### src/rtl/pn_command_sequencer.sv
// Buffers the Pn parameters of one control sequence and replays them as INIT, EMIT..., FINAL strobes with idle gaps.
// Optional statistics counters are built when CMD_SEQ_STATS_EN is defined.
module pn_command_sequencer #(
    parameter int MAX_PARAMS   = 16,
    parameter int GAP_CYCLES   = 1,
    parameter int CMD_W        = 6,
    parameter int INIT_PN_CODE = 1,
    parameter int EMIT_PN_CODE = 2
) (
    input  logic             clk,
    input  logic             rst,
    input  logic             pn_valid,
    input  logic [7:0]       pn_data,
    output logic             pn_ready,
    input  logic             cmd_valid,
    input  logic [CMD_W-1:0] cmd_code,
    output logic             cmd_ready,
    output logic             strobe_o,
    output logic [CMD_W-1:0] cmd_type_o,
    output logic [7:0]       pns_o,
    output logic             busy_o,
    output logic             overflow_o
`ifdef CMD_SEQ_STATS_EN
    ,
    output logic [15:0]      seq_count_o,
    output logic [7:0]       drop_count_o
`endif
);

    // state   | meaning
    // IDLE    | accepting Pn into the FIFO, waiting for the final command
    // INIT    | INIT strobe on the outputs this cycle
    // GAP     | idle spacing after a strobe, then go to follow_q
    // EMIT    | EMIT strobe carrying one buffered Pn
    // FINAL   | final command strobe carrying the last emitted Pn
    localparam int AW = $clog2(MAX_PARAMS);

    localparam logic [2:0] S_IDLE  = 3'd0;
    localparam logic [2:0] S_INIT  = 3'd1;
    localparam logic [2:0] S_GAP   = 3'd2;
    localparam logic [2:0] S_EMIT  = 3'd3;
    localparam logic [2:0] S_FINAL = 3'd4;

    localparam logic [3:0]       GAP_LOAD = 4'(GAP_CYCLES - 1);
    localparam logic [CMD_W-1:0] INIT_C   = CMD_W'(INIT_PN_CODE);
    localparam logic [CMD_W-1:0] EMIT_C   = CMD_W'(EMIT_PN_CODE);

    logic [2:0]       state_q, state_d;
    logic [2:0]       follow_q, follow_d;
    logic [3:0]       gap_cnt_q, gap_cnt_d;
    logic [CMD_W-1:0] cmd_code_q, cmd_code_d;
    logic [7:0]       last_pn_q, last_pn_d;
    logic [AW:0]      wr_ptr_q, wr_ptr_d;
    logic [AW:0]      rd_ptr_q, rd_ptr_d;
    logic             overflow_q, overflow_d;
    logic             strobe_q, strobe_d;
    logic [CMD_W-1:0] type_q, type_d;
    logic [7:0]       pns_q, pns_d;
    logic [7:0]       mem_q [MAX_PARAMS];

    logic             mem_we;
    logic             fifo_empty;
    logic             fifo_full;
    logic             enter;
    logic [2:0]       target;
    logic [2:0]       follow;
    logic [7:0]       pn_head;

    assign fifo_empty = (wr_ptr_q == rd_ptr_q);
    assign fifo_full  = (wr_ptr_q[AW] != rd_ptr_q[AW]) &&
                        (wr_ptr_q[AW-1:0] == rd_ptr_q[AW-1:0]);
    // An empty FIFO on the first EMIT stands in for the default Pn of 0.
    assign pn_head    = fifo_empty ? 8'd0 : mem_q[rd_ptr_q[AW-1:0]];

    assign pn_ready   = (state_q == S_IDLE);
    assign cmd_ready  = (state_q == S_IDLE);
    assign busy_o     = (state_q != S_IDLE);
    assign overflow_o = overflow_q;
    assign strobe_o   = strobe_q;
    assign cmd_type_o = type_q;
    assign pns_o      = pns_q;

    always_comb begin
        state_d    = state_q;
        follow_d   = follow_q;
        gap_cnt_d  = gap_cnt_q;
        cmd_code_d = cmd_code_q;
        last_pn_d  = last_pn_q;
        wr_ptr_d   = wr_ptr_q;
        rd_ptr_d   = rd_ptr_q;
        overflow_d = overflow_q;
        strobe_d   = 1'b0;
        type_d     = '0;
        pns_d      = 8'd0;
        mem_we     = 1'b0;
        enter      = 1'b0;
        target     = S_IDLE;
        follow     = S_IDLE;

        case (state_q)
            S_IDLE: begin
                // Pn is written in the same cycle as the command, so it joins this sequence.
                if (pn_valid) begin
                    if (!fifo_full) begin
                        mem_we   = 1'b1;
                        wr_ptr_d = wr_ptr_q + 1'b1;
                    end else begin
                        overflow_d = 1'b1;
                    end
                end
                if (cmd_valid) begin
                    cmd_code_d = cmd_code;
                    enter      = 1'b1;
                    target     = S_INIT;
                end
            end
            S_INIT, S_EMIT, S_FINAL: begin
                if (state_q == S_INIT)
                    follow = S_EMIT;
                else if (state_q == S_EMIT)
                    follow = fifo_empty ? S_FINAL : S_EMIT;
                else
                    follow = S_IDLE;
                if (GAP_CYCLES == 0) begin
                    enter  = 1'b1;
                    target = follow;
                end else begin
                    state_d   = S_GAP;
                    gap_cnt_d = GAP_LOAD;
                    follow_d  = follow;
                end
            end
            S_GAP: begin
                if (gap_cnt_q == 4'd0) begin
                    enter  = 1'b1;
                    target = follow_q;
                end else begin
                    gap_cnt_d = gap_cnt_q - 4'd1;
                end
            end
            default: begin
                enter  = 1'b1;
                target = S_IDLE;
            end
        endcase

        if (enter) begin
            state_d = target;
            case (target)
                S_INIT: begin
                    strobe_d = 1'b1;
                    type_d   = INIT_C;
                end
                S_EMIT: begin
                    strobe_d  = 1'b1;
                    type_d    = EMIT_C;
                    pns_d     = pn_head;
                    last_pn_d = pn_head;
                    if (!fifo_empty)
                        rd_ptr_d = rd_ptr_q + 1'b1;
                end
                S_FINAL: begin
                    strobe_d = 1'b1;
                    type_d   = cmd_code_q;
                    pns_d    = last_pn_q;
                end
                default: begin
                    wr_ptr_d   = '0;
                    rd_ptr_d   = '0;
                    overflow_d = 1'b0;
                    last_pn_d  = 8'd0;
                end
            endcase
        end
    end

    always_ff @(posedge clk or posedge rst) begin
        if (rst) begin
            state_q    <= S_IDLE;
            follow_q   <= S_IDLE;
            gap_cnt_q  <= 4'd0;
            cmd_code_q <= '0;
            last_pn_q  <= 8'd0;
            wr_ptr_q   <= '0;
            rd_ptr_q   <= '0;
            overflow_q <= 1'b0;
            strobe_q   <= 1'b0;
            type_q     <= '0;
            pns_q      <= 8'd0;
        end else begin
            state_q    <= state_d;
            follow_q   <= follow_d;
            gap_cnt_q  <= gap_cnt_d;
            cmd_code_q <= cmd_code_d;
            last_pn_q  <= last_pn_d;
            wr_ptr_q   <= wr_ptr_d;
            rd_ptr_q   <= rd_ptr_d;
            overflow_q <= overflow_d;
            strobe_q   <= strobe_d;
            type_q     <= type_d;
            pns_q      <= pns_d;
        end
    end

    always_ff @(posedge clk) begin
        if (mem_we)
            mem_q[wr_ptr_q[AW-1:0]] <= pn_data;
    end

`ifdef CMD_SEQ_STATS_EN
    logic        pn_drop;
    logic        seq_inc;
    logic [15:0] seq_count_q;
    logic [7:0]  drop_count_q;

    assign pn_drop      = (state_q == S_IDLE) && pn_valid && fifo_full;
    assign seq_inc      = enter && (target == S_FINAL);
    assign seq_count_o  = seq_count_q;
    assign drop_count_o = drop_count_q;

    always_ff @(posedge clk or posedge rst) begin
        if (rst) begin
            seq_count_q  <= 16'd0;
            drop_count_q <= 8'd0;
        end else begin
            if (seq_inc)
                seq_count_q <= seq_count_q + 16'd1;
            if (pn_drop && (drop_count_q != 8'hFF))
                drop_count_q <= drop_count_q + 8'd1;
        end
    end
`endif

endmodule

### config.mk
export PLATFORM = ihp-sg13g2
export DESIGN_NAME = pn_command_sequencer
export DESIGN_NICKNAME = d
export VERILOG_FILES = /design/src/rtl/pn_command_sequencer.sv
export SDC_FILE = /design/constraint.sdc
export NUM_CORES = 1
export LEC_CHECK = 0
export BUFFER_PORTS_ARGS = -buffer_cell sg13g2_buf_2
export CORE_ASPECT_RATIO = 1.25
export CORE_MARGIN = 24
export CORE_UTILIZATION = 54
export DETAILED_ROUTE_END_ITERATION = 8
export GPL_TIMING_DRIVEN = 0
export PLACE_DENSITY_LB_ADDON = 0.08
export SYNTH_ARGS = -nofsm -noshare
export SYNTH_HDL_FRONTEND = slang
export SYNTH_SLANG_ARGS = --single-unit
### constraint.sdc
create_clock -name clk -period 1.26 [get_ports clk]
set_input_delay 0.189 -clock clk [delete_from_list [all_inputs] [get_ports clk]]
set_output_delay 0.189 -clock clk [all_outputs]
set_load 0.03 [all_outputs]
==> results.json <==
{
  "run_status": "finished, violations left",
  "failing_checks": "fanout limit, setup timing",
  "tns_ns": -23.18,
  "clkSinkCount": 177,
  "grt_pass1_wl_um": 46100,
  "ir_drop_mv": 18.9,
  "ys_seq_elements": 177,
  "detailedPlacementHpwl_um": 20800,
  "worstPathRequired_ns": 1.51,
  "slowest_delay_ns": 0.21,
  "total_switching_power_mw": 4.07,
  "fanout_violations": 1,
  "net_total_in_the_final_layout": 935,
  "h_tree_lvl_count": 5,
  "cp.arrival_ns": 1.71,
  "clk-insertion-delay-late_ns": 0.38,
  "fmax_mhz": 685,
  "synth_area_leader_cell": "sg13g2_dfrbpq_1",
  "synth-main-ff-cell": "sg13g2_dfrbpq_1",
  "grt_pass1_vias": 5892,
  "vias_per_cell": 6.24,
  "timing.final.hold_violations": 0,
  "finalWirelength_um": 31200,
  "max-clock-path-buffers": 3,
  "area_inside_the_core_boundary_sq_um": 26900,
  "power-per-cell-area_nw_per_um2": 983,
  "finClkSkew_ns": 0.00710,
  "final_critical_path_setup_slack_ns": -0.199,
  "leakagePower_nw": 640,
  "crit_start": "rd_ptr_q[2]",
  "cp_cell_sequence": "buf_16 -> xor2_1 -> nor4_2 -> buf_4 -> a21oi_2 -> buf_8 -> buf_16 -> nand3_1 -> buf_8 -> mux2_1",
  "worstReg2RegStart": "rd_ptr_q[2]",
  "pin_count_of_the_biggest_net_entering_global_routing": 17,
  "fraction_of_layout_instances_using_a_drive_strength_above_1_pct": 19.9,
  "timing.max_cap.violations": 0,
  "cells_after_synth": 610,
  "combined_area_of_all_synthesized_cells_sq_um": 14900,
  "multiInputGateArea_sq_um": 5540,
  "pwr-share-seq_pct": 48.0,
  "area_growth_syn_to_layout_pct": 30.1,
  "sw_frac_of_total_pct": 21.3,
  "synth.distinct_cells": 32,
  "worstMarginPinSlew_ns": 0.290,
  "critical-path-slowest-cell": "sg13g2_dfrbpq_2",
  "final-seq-area_sq_um": 8690,
  "power.clock.fraction_pct": 29.7,
  "finalPower_mw": 19.1,
  "number_of_buffers_created_by_cts": 49,
  "place_congestion": 0.521,
  "rsz0062_at_grt": "true",
  "detail_route.first_pass.iterations": 4,
  "finalSetupViolCount": 155,
  "syn_area_per_cell_sq_um": 24.4,
  "global_route.overflow_total": 0,
  "max-slew-margin-rel_pct": 88.4,
  "min-delay-start": "cmd_code[3]",
  "drt-initial-drc-count": 439,
  "antenna-diode-count": 0,
  "hold_path.class": "primary input to flip-flop",
  "cp-start-kind": "flip-flop",
  "count_of_input_and_output_buffers": 28,
  "finalMaxSlewViolations": 0,
  "initial_core_util_pct": 55.4,
  "crit_path_max_fanout": 8,
  "die_y_um": 234,
  "synth_top_cells_by_area": "sg13g2_dfrbpq_1 (58%), sg13g2_mux2_1 (17%), sg13g2_mux4_1 (8.2%), sg13g2_o21ai_1 (2.0%), sg13g2_buf_1 (1.8%)",
  "timing.critical_path.to_type": "flip-flop",
  "floorplan.die.width_um": 197,
  "taps": 0,
  "detail_route.wl_per_cell_um": 33.6,
  "route.antenna.remaining_nets": 0,
  "io_pins": 37,
  "fp-row-count": 48,
  "seq_area_frac_synth_pct": 58.1,
  "number_of_antenna_violations_at_the_first_check_in_global_routing": 0,
  "drc_errors": 0,
  "synth_top_area_share_pct": 58.1,
  "die_area_sq_um": 46000,
  "clk_pin_slew_ns": 0.03,
  "crit_type": "flip-flop to flip-flop",
  "detailroute.via_count": 5802,
  "internal_power_mw": 15.0,
  "total_global_routing_track_utilization_pct": 9.07,
  "clock-root-buffer": "sg13g2_buf_8",
  "power.combinational.fraction_pct": 22.3,
  "period_share_pct": 116,
  "clock_period_minus_final_worst_setup_slack_ns": 1.46,
  "cts_tree": "built",
  "number_of_warning_messages_in_the_yosys_log": 1,
  "fillerInstances": 1070
}
cell usage in the layout, fill, tap and decap left out, types with 2 or more instances in the layout:
master | synthesis | layout
sg13g2_a21oi_1 | 14 | 9
sg13g2_a21oi_2 | 1 | 6
sg13g2_a22oi_1 | 14 | 14
sg13g2_and2_1 | 9 | 9
sg13g2_and3_1 | 3 | 2
sg13g2_and4_1 | 3 | 3
sg13g2_buf_1 | 37 | 92
sg13g2_buf_16 | 0 | 25
sg13g2_buf_2 | 13 | 43
sg13g2_buf_4 | 4 | 7
sg13g2_buf_8 | 10 | 72
sg13g2_dfrbpq_1 | 177 | 165
sg13g2_dfrbpq_2 | 0 | 12
sg13g2_dlygate4sd3_1 | 0 | 3
sg13g2_inv_1 | 20 | 34
sg13g2_mux2_1 | 138 | 138
sg13g2_mux4_1 | 32 | 32
sg13g2_nand2_1 | 31 | 24
sg13g2_nand2_2 | 0 | 7
sg13g2_nand2b_1 | 3 | 2
sg13g2_nand3_1 | 13 | 13
sg13g2_nand3b_1 | 2 | 2
sg13g2_nand4_1 | 8 | 8
sg13g2_nor2_1 | 14 | 13
sg13g2_nor2b_1 | 10 | 9
sg13g2_nor3_2 | 1 | 2
sg13g2_nor4_2 | 3 | 5
sg13g2_o21ai_1 | 33 | 33
sg13g2_tiehi | 1 | 128
sg13g2_xnor2_1 | 4 | 4
sg13g2_xor2_1 | 5 | 5
layer usage:
layer	track usage [%]	wire, um	share of wire, %
Metal3	12.5	12200	39
Metal2	25.1	17800	57
Metal5	0	12	0.038
Metal4	0.144	1210	3.9
area by class of cell:
| type | count | area share (%) |
|---|---|---|
| plain buffers | 54 | 4.13 |
| clock inverters | 15 | 0.421 |
| tie cells | 128 | 4.79 |
| flip-flops and latches | 177 | 44.8 |
| clock buffers | 49 | 7.75 |
| inverters | 20 | 0.589 |
| multi-input cells | 348 | 28.6 |
| repair buffers | 139 | 8.94 |
state kept, by name, summed over array words and instances, names as in the netlist, 3 cells and up:
register	flops
pns_o	8
state_q	3
gap_cnt_q	4
rd_ptr_q	5
last_pn_q	8
wr_ptr_q	5
cmd_code_q	6
mem_q	128
cmd_type_o	6
stage by stage:
stage,setup WS (ns),instance area [sq um],std cells,hold slack (ns),utilization (%)
6_report,-0.199,19400,930,0.0240,72.1
5_1_grt,-0.287,19400,930,0.00637,72.1
4_1_cts,-0.222,19000,900,0.00300,70.4
3_5_place_dp,-0.959,16500,802,0.271,61.1
3_3_place_gp,-0.361,16200,765,0.259,60.1
2_1_floorplan,-0.134,15900,737,0.255,-
kinds of logic after synthesis:
logic type      after synthesis  synth area share [%]
flops                       177                  58.1
mux                         170                  25.0
simple gates                104                  6.44
buf+inv                      84                  5.29
compound gates               65                  4.24
xor+xnor                      9                 0.876
other cells                   1                0.0487
worst max-delay path: cells and delay by family (launching register included):
| kind | cells | cell delay [ns] |
|---|---|---|
| AOI/OAI and AO/OA | 1 | 0.10 |
| xor gates and xnor gates | 1 | 0.10 |
| buffers and inverters | 5 | 0.53 |
| DFF | 1 | 0.21 |
| muxes | 1 | 0.17 |
| and+or+nand+nor | 2 | 0.22 |
power by group through the flow:
stage	combinational, mW	sequential [mW]	clock, mW
2_1_floorplan	2.30	9.17	0
3_3_place_gp	3.03	9.14	0
3_5_place_dp	3.22	9.17	0
4_1_cts	3.85	9.13	5.66
5_1_grt	4.58	9.21	5.93
6_report	4.26	9.15	5.66
what timing repair did:
item,CTS,global route
endpoints found under the setup margin,165,169
setup buffers,40,38
endpoints found under the hold margin,1,2
resized for setup,101,52
pin swaps,15,17
hold buffers,1,2
cloned,0,0
synthesized netlist by cell type, types with 13 or more instances:
cell type	number
sg13g2_mux4_1	32
sg13g2_dfrbpq_1	177
sg13g2_buf_2	13
sg13g2_a21oi_1	14
sg13g2_nor2_1	14
sg13g2_o21ai_1	33
sg13g2_nand3_1	13
sg13g2_a22oi_1	14
sg13g2_nand2_1	31
sg13g2_mux2_1	138
sg13g2_buf_1	37
sg13g2_inv_1	20
final timing paths:
kind,endpoint,slack [ns],cells after the start
worst max-delay path,mem_q[11][1],-0.20,10
worst min-delay path,cmd_code_q[3],0.02,2
worst max register to register,mem_q[11][1],-0.20,10
worst min register to register,cmd_type_o[3],0.28,1
max in group asynchronous,cmd_type_o[4],0.48,5
min in group asynchronous,pns_o[0],0.24,3
Power figures use the tool's default switching activity.
